$ cat src/rtl/melody_player.sv
// Table-driven square-wave melody generator: plays a writable note table REPEATS times,
// then idles for PAUSE_CYC cycles, and loops for as long as en stays high.
module melody_player #(
  parameter int NOTES     = 32,
  parameter int HP_W      = 20,
  parameter int DUR_W     = 28,
  parameter int REPEATS   = 2,
  parameter int PAUSE_CYC = 1_500_000_000,
  parameter int PAUSE_W   = 32
) (
  input  logic                     clk,
  input  logic                     rst,
  input  logic                     en,
  input  logic                     wr_en,
  input  logic [$clog2(NOTES)-1:0] wr_addr,
  input  logic [HP_W-1:0]          wr_half,
  input  logic [DUR_W-1:0]         wr_dur,
  input  logic                     wr_last,
  output logic                     melody,
  output logic                     busy,
  output logic [$clog2(NOTES)-1:0] note_idx
);

  localparam int AW    = $clog2(NOTES);
  localparam int EW    = HP_W + DUR_W + 1;
  localparam int REP_W = (REPEATS > 1) ? $clog2(REPEATS) : 1;

  typedef enum logic [1:0] {IDLE = 2'd0, PLAY = 2'd1, PAUSE = 2'd2} state_t;

  state_t              state_reg, state_next;
  logic [AW-1:0]       note_idx_reg, note_idx_next;
  logic [REP_W-1:0]    rep_reg, rep_next;
  logic [HP_W-1:0]     hp_cnt_reg, hp_cnt_next;
  logic [DUR_W-1:0]    dur_cnt_reg, dur_cnt_next;
  logic [PAUSE_W-1:0]  pause_cnt_reg, pause_cnt_next;
  logic                melody_reg, melody_next;

  logic [EW-1:0]       note_mem [NOTES];
  logic [EW-1:0]       cur_reg;
  logic                fetch;
  logic [AW-1:0]       rd_addr;

  logic [HP_W-1:0]     cur_half;
  logic [DUR_W-1:0]    cur_dur;
  logic                cur_last;
  logic [DUR_W-1:0]    dur_lim;

  assign cur_half = cur_reg[HP_W-1:0];
  assign cur_dur  = cur_reg[HP_W +: DUR_W];
  assign cur_last = cur_reg[EW-1];
  assign dur_lim  = (cur_dur == '0) ? '0 : cur_dur - DUR_W'(1);

  // The playing note is a registered copy of its entry, so rewriting that entry
  // only takes effect the next time it is fetched.
  always_ff @(posedge clk) begin
    if (wr_en && !rst) begin
      note_mem[wr_addr] <= {wr_last, wr_dur, wr_half};
    end
    if (fetch) begin
      cur_reg <= note_mem[rd_addr];
    end
  end

  always_ff @(posedge clk) begin
    if (rst) begin
      state_reg     <= IDLE;
      note_idx_reg  <= '0;
      rep_reg       <= '0;
      hp_cnt_reg    <= '0;
      dur_cnt_reg   <= '0;
      pause_cnt_reg <= '0;
      melody_reg    <= 1'b0;
    end else begin
      state_reg     <= state_next;
      note_idx_reg  <= note_idx_next;
      rep_reg       <= rep_next;
      hp_cnt_reg    <= hp_cnt_next;
      dur_cnt_reg   <= dur_cnt_next;
      pause_cnt_reg <= pause_cnt_next;
      melody_reg    <= melody_next;
    end
  end

  always_comb begin
    state_next     = state_reg;
    note_idx_next  = note_idx_reg;
    rep_next       = rep_reg;
    hp_cnt_next    = hp_cnt_reg;
    dur_cnt_next   = dur_cnt_reg;
    pause_cnt_next = pause_cnt_reg;
    melody_next    = melody_reg;
    fetch          = 1'b0;
    rd_addr        = '0;
    if (!en) begin
      state_next     = IDLE;
      note_idx_next  = '0;
      rep_next       = '0;
      hp_cnt_next    = '0;
      dur_cnt_next   = '0;
      pause_cnt_next = '0;
      melody_next    = 1'b0;
    end else begin
      case (state_reg)
        IDLE: begin
          state_next     = PLAY;
          note_idx_next  = '0;
          rep_next       = '0;
          hp_cnt_next    = '0;
          dur_cnt_next   = '0;
          pause_cnt_next = '0;
          melody_next    = 1'b0;
          fetch          = 1'b1;
        end
        PLAY: begin
          if (dur_cnt_reg == dur_lim) begin
            melody_next  = 1'b0;
            hp_cnt_next  = '0;
            dur_cnt_next = '0;
            if (cur_last || note_idx_reg == AW'(NOTES - 1)) begin
              note_idx_next = '0;
              if (rep_reg != REP_W'(REPEATS - 1)) begin
                rep_next = rep_reg + REP_W'(1);
                fetch    = 1'b1;
              end else begin
                rep_next = '0;
                if (PAUSE_CYC != 0) begin
                  state_next     = PAUSE;
                  pause_cnt_next = '0;
                end else begin
                  fetch = 1'b1;
                end
              end
            end else begin
              note_idx_next = note_idx_reg + AW'(1);
              rd_addr       = note_idx_reg + AW'(1);
              fetch         = 1'b1;
            end
          end else begin
            dur_cnt_next = dur_cnt_reg + DUR_W'(1);
            if (cur_half != '0 && hp_cnt_reg == cur_half - HP_W'(1)) begin
              melody_next = ~melody_reg;
              hp_cnt_next = '0;
            end else begin
              hp_cnt_next = hp_cnt_reg + HP_W'(1);
            end
          end
        end
        PAUSE: begin
          melody_next = 1'b0;
          if (pause_cnt_reg == PAUSE_W'(PAUSE_CYC - 1)) begin
            state_next     = PLAY;
            note_idx_next  = '0;
            rep_next       = '0;
            pause_cnt_next = '0;
            fetch          = 1'b1;
          end else begin
            pause_cnt_next = pause_cnt_reg + PAUSE_W'(1);
          end
        end
        default: state_next = IDLE;
      endcase
    end
  end

  assign melody   = melody_reg;
  assign busy     = (state_reg != IDLE);
  assign note_idx = note_idx_reg;

endmodule

$ cat config.mk
export PLATFORM = asap7
export DESIGN_NAME = melody_player
export DESIGN_NICKNAME = d
export VERILOG_FILES = /design/src/rtl/melody_player.sv
export SDC_FILE = /design/constraint.sdc
export NUM_CORES = 2
export LEC_CHECK = 0
export ABC_CLOCK_PERIOD_IN_PS = 520
export BUFFER_PORTS_ARGS = -buffer_cell BUFx4_ASAP7_75t_R
export CAP_MARGIN = 20
export CORE_ASPECT_RATIO = 0.75
export CORE_MARGIN = 2
export CORE_UTILIZATION = 40
export CORNER = BC
export CTS_CLUSTER_DIAMETER = 30
export DETAILED_ROUTE_END_ITERATION = 8
export GPL_ROUTABILITY_DRIVEN = 0
export PLACE_DENSITY = 0.65
export SLEW_MARGIN = 20
export SYNTH_ARGS = -nofsm -noshare
export SYNTH_HDL_FRONTEND = slang
export SYNTH_SLANG_ARGS = --single-unit
$ cat constraint.sdc
# times in ps, capacitances in fF
create_clock -name clk -period 520 [get_ports clk]
set_clock_uncertainty 20 [all_clocks]
set_input_delay 104 -clock clk [delete_from_list [all_inputs] [get_ports clk]]
set_output_delay 104 -clock clk [all_outputs]
set_load 5 [all_outputs]
* After elaboration in Yosys (flattened, before gate mapping)
Memory sizes are Yosys's and may differ from the RTL's. A register that Yosys moved wholly into a read port is not among the register bits. Index checks and enable logic that the tools add are counted.
Storage, ports and cells: flip-flop bits (word level) 89, RAM bits 1568, input bits 58, output and inout port bits 7, logic and storage cells 85, memories kept 1
Memories:
- note_mem | depth 32, bits a word 49, rd ports 1, clocked after Yosys merged registers in 1, wr ports 1, line 38 | logic [EW-1:0] note_mem [NOTES];
Operators by class: $add $sub $neg 7, equal/unequal tests 11, muxes and demuxes 39, bitwise operators 2, reductions and logical operators 18
Operators by type and width (number):
- $mux W32 | 4
- $pmux W32 S3 | 1
- $mux W28 | 2
- $pmux W28 S2 | 1
- $mux W20 | 2
- $pmux W20 S2 | 1
- $add A32 B1 Y32 const B | 1
- $eq A32 B31 Y1 const B | 1
- $mux W5 | 6
- $add A28 B1 Y28 const B | 1
- $eq A28 B28 Y1 | 1
- $logic_not A28 Y1 | 1
- $sub A28 B1 Y28 const B | 1
- $add A20 B1 Y20 const B | 1
- $eq A20 B20 Y1 | 1
- $reduce_bool A20 Y1 | 1
- $sub A20 B1 Y20 const B | 1
- $pmux W5 S3 | 1
- $mux W1 | 13
- $reduce_and A4 Y1 | 3
- $mux W2 | 4
- $ne A2 B2 Y1 const B | 4
- $pmux W1 S3 | 2
- $pmux W2 S3 | 1
- other kinds (17) | 22

* Depth between registers and ports, before layout
depth in word-level cells 6, gate-level depth with buffers 20, depth with buffers taken out 12

* Worst setup path after synthesis
Ideal clock, no wire load.
kind register to register, start register cur_reg[24], read port of note_mem, end register pause_cnt_reg[18], library setup time 14.9 ps, arrival 430.7 ps, required time 485.1 ps, path slack 54.4 ps, stages on the path, launching flop included 14, buffers on the path 1, clock period less this slack 465.6 ps, cell sequence DFFHQNx1 AND5x2 BUFx6f OR2x2 AO33x2 OR5x1 OR5x1 OR3x1 OR5x1 OA21x2 OR5x1 OR5x1 XOR2x2 AND2x4
Between the ends: word-level cells in the longest chain between the ends 5, elaborated cells on any way between the ends 6, classes of those cells 1 x add/sub; 2 x eq/ne; 1 x mux; 2 x reduce/logical
Ends and longest elaborated chain:
- from (decl) | line 39 | logic [EW-1:0] cur_reg;
- $sub A28 B1 Y28 or $logic_not A28 Y1 (tied branches) | line 51 | assign dur_lim = (cur_dur == '0) ? '0 : cur_dur - DUR_W'(1);
- $mux W28 * | line 51
- $eq A28 B28 Y1 * | line 115 | if (dur_cnt_reg == dur_lim) begin
- $ne A2 B2 Y1 (no source line) *
- $reduce_and A4 Y1 (no source line) *
- to (signal assigned) | line 79 | pause_cnt_reg <= pause_cnt_next;
- to (decl) | line 35 | logic [PAUSE_W-1:0] pause_cnt_reg, pause_cnt_next;
Mark *: on every way between the ends. The rest lies on a longest branch, timed or not. A chain may end at the register's enable or synchronous reset.

* Worst setup path after layout
start register cur_reg[20], read port of note_mem, end register cur_reg[45], read port of note_mem
Between the ends: word-level cells in the longest chain between the ends 6, elaborated cells on any way between the ends 10, classes of those cells 1 x add/sub; 1 x eq/ne; 7 x mux; 1 x reduce/logical
Ends and longest elaborated chain:
- $sub A28 B1 Y28 or $logic_not A28 Y1 (tied branches) | line 51
- $mux W28 * | line 51
- $eq A28 B28 Y1 * | line 115
- $mux W1 or $mux W5 (tied branches) | line 115
- $pmux W1 S3 or $mux W5 (tied branches) | line 103 | case (state_reg)
- $mux W1 or $mux W5 (tied branches) | line 94 | if (!en) begin
Marks and branches as above.

==> out/metrics.csv <==
stage,metric,value,unit
min_path,min_to,note_mem[25][29]$_DFFE_PP_,
global_route,grt_max_degree,66,
global_route,grt_usage,11.5,%
min_path,holdPathStages,2,
timing,fmax,1900,MHz
synthesis,syn_avg_cell_area,0.133,µm²
synthesis,synth_top_area_share,41.7,%
global_route,grt_pass1_vias,73100,
routing,dr.pass1.iters,5,
synthesis,synthFlopType,DFFHQNx1,
global_route,grt_pass1_wl,48500,µm
run_status,violations,negative setup slack,
power,powerDensity,11500,nW/µm²
min_path,worstHoldStart,wr_dur[9],
die,die_area,3440,µm²
critical_path,cp.arrival,573,ps
critical_path,crit_path_max_fanout,22,
die,num_rows,174,
synthesis,yosys_warnings,1,
die,fp.dieH,51.3,µm
timing,setup-violations-final,8,
critical_path,cp.required,567,ps
critical_path,end_kind,flop,
clock_tree,cts_buffer_depth,3,
critical_path,reg2reg_depth,14,
critical_path,start_kind,flop,
critical_path,rrSetupSlack,-6,ps
timing,finalHoldViolCount,0,
die,die_w,67.1,µm
power,report.power.total,14.4,mW
critical_path,worstSetupPathType,flop to flop,
critical_path,startpoint,cur_reg[20]$_DFFE_PP_,
final_layout,area_growth,4.39,%
synthesis,synth_nets,9044,
routing,routedWlPerCell,3.78,µm
die,core-area,2960,µm²
synthesis,synth_area_leader_cell,DFFHQNx1,
synthesis,synth.cell_area,1190,µm²
clock_tree,cts_made_buffers,83,
timing,relSlewSlack,19.1,%
run_status,status,"finished, violations left",
routing,ant_nets,0,
routing,route.detailed.drc,0,
clock_tree,cts_max_level,3,
timing,period_share,101,%
final_layout,antenna_cells,0,
die,io_pins,65,
power,p_leak,770,nW
routing,drt-total-wl,34800,µm
synthesis,ys_ff_latch,1706,
synthesis,synthArstFlopShare,0,%
final_layout,fillCellCount,13100,
min_path,hp-class,input port to flop,
global_route,grt_overflow,0,
critical_path,r2r-start,cur_reg[20]$_DFFE_PP_,
clock_tree,clock_latency,92,ps
final_layout,nNetsFinal,8685,
synthesis,synth.yosys.seq_area_share,41.7,%
synthesis,syn_inst,8986,
clock_tree,clkTransAtPathRegs,21,ps
routing,route.vias.total,87300,
placement,place_hpwl,22800,µm
critical_path,r2r-end,cur_reg[45]$_DFFE_PP_,
routing,viasPerCell,9.47,
synthesis,synthTopCellsByCount,"1907 x AO21x1, 1706 x DFFHQNx1, 1630 x NOR2x1",
power,vdd.ir_drop.worst,5.25,mV
clock_tree,clock-sinks,1706,
routing,drtIter0Drc,2271,
placement,io_buffers,64,
flow_run,cap_violations,0,
final_layout,largest_reg_flops,1568,
timing,rsz0062_at_grt,true,
placement,place_ws,-9.94,ps
clock_tree,cts_tree,done,
synthesis,ys_types,48,
die,start_util,40.3,%
synthesis,synth_most_common_cell,AO21x1,
final_layout,drive_gt1_share,17.0,%
clock_tree,cts-root-buf,BUFx16f,
timing,fin_ws,-6.12,ps
timing,period_minus_slack,526,ps
timing,tightest_slew,259,ps
synthesis,netlist_top_cells_area,"DFFHQNx1 42%, AO21x1 14%, NOR2x1 12%, BUFx2 5.5%, AND3x1 3.4%",
timing,slew_viol_final,0,
[worst max-delay path by stage]
stage,end,cells past startpoint
after CTS,cur_reg[45]$_DFFE_PP_,14
final,cur_reg[45]$_DFFE_PP_,14
after global placement,cur_reg[34]$_DFFE_PP_,14
after global routing,cur_reg[15]$_DFFE_PP_,16
after floorplan,pause_cnt_reg[18]$_SDFFE_PP0P_,13
after detailed placement,cur_reg[34]$_DFFE_PP_,14
[report_power, final]
group          total (mW)  switching (mW)  internal [mW]  leakage [nW]
registers            7.24           0.735           6.51           243
clock network        4.47            1.86           2.61          48.2
logic                2.64            1.07           1.57           479
total                14.4            3.66           10.7           770
[final cells by class]
| cell class | count | area, µm² | share of cell area [%] |
|---|---|---|---|
| tap | 524 | 15.3 | 1.23 |
| clock inverter | 20 | 4.40 | 0.354 |
| multi-input combinational | 6138 | 619 | 49.7 |
| clock buffer | 130 | 44.9 | 3.60 |
| timing repair buffer | 530 | 56.8 | 4.56 |
| inverter | 168 | 7.35 | 0.590 |
| sequential | 1706 | 497 | 39.9 |
[per-layer routing]
metal / GRT usage (%) / vias up / wire (µm)
M7: 0 / - / 0
M5: 1.22 / 42 / 572
M2: 29.1 / 48700 / 13300
M3: 20.6 / 7324 / 14700
M1: - / 30800 / -
M6: 0.0849 / 0 / 87
M4: 5.75 / 469 / 6170
[critical path: stages, from the launching register on]
cell,delay (ps)
DFFHQNx2,49
AND5x2,35
BUFx6f,18
AND4x2,30
AND3x1,19
OR3x1,19
XNOR2x2,29
OR5x2,50
OR5x2,57
OR2x6,26
BUFx6f,14
AO21x1,32
AND5x1,18
AO21x1,20
AOI221x1,18
[layout by cell type, fill, tap and decap left out, types with 41 or more instances in the layout]
master    count
AND2x2      102
AND3x1      445
AND4x1      117
AND5x1      100
AO211x2      78
AO21x1     1905
AO221x1     195
AOI211x1    130
AOI21x1     117
AOI221x1     72
BUFx24       90
BUFx3       309
BUFx4        65
BUFx6f      129
DFFHQNx1   1705
INVx1       168
NAND2x1     119
NOR2x1     1629
NOR3x1       45
OA211x2      64
OA21x2      342
OR3x1       254
OR5x1        55
XNOR2x2      41
[through the flow]
| stage | hold slack [ps] | setup TNS [ps] | area, µm² | util (%) | instances |
|---|---|---|---|---|---|
| 3_3_place_gp | 27.4 | -23.6 | 1190 | 40.2 | 9021 |
| 4_1_cts | 1.35 | 0 | 1240 | 42.0 | 9191 |
| 6_report | 26.0 | -27.0 | 1250 | 42.1 | 9216 |
| 3_5_place_dp | 26.2 | -15.5 | 1190 | 40.2 | 9021 |
| 5_1_grt | 23.7 | -20.7 | 1250 | 42.1 | 9216 |
| 2_1_floorplan | 23.1 | 0 | 1190 | - | 8986 |
[kinds of logic after synthesis]
logic type / count (synthesis) / synth area share (%)
compound gates: 3063 / 27.6
flops: 1706 / 41.7
fa+ha+maj: 2 / 0.0220
xor+xnor: 60 / 0.807
simple gates: 3011 / 23.1
buf+inv: 1144 / 6.78
[repair_timing]
action	4_1_cts	5_1_grt
pin swaps	8	28
setup buffers	7	24
hold buffers	11	0
gates cloned	2	2
gates resized for setup	15	40
hold endpoints to repair	86	0
endpoints found under the setup margin	20	27
No activity file was read; power rests on OpenSTA's default activity.
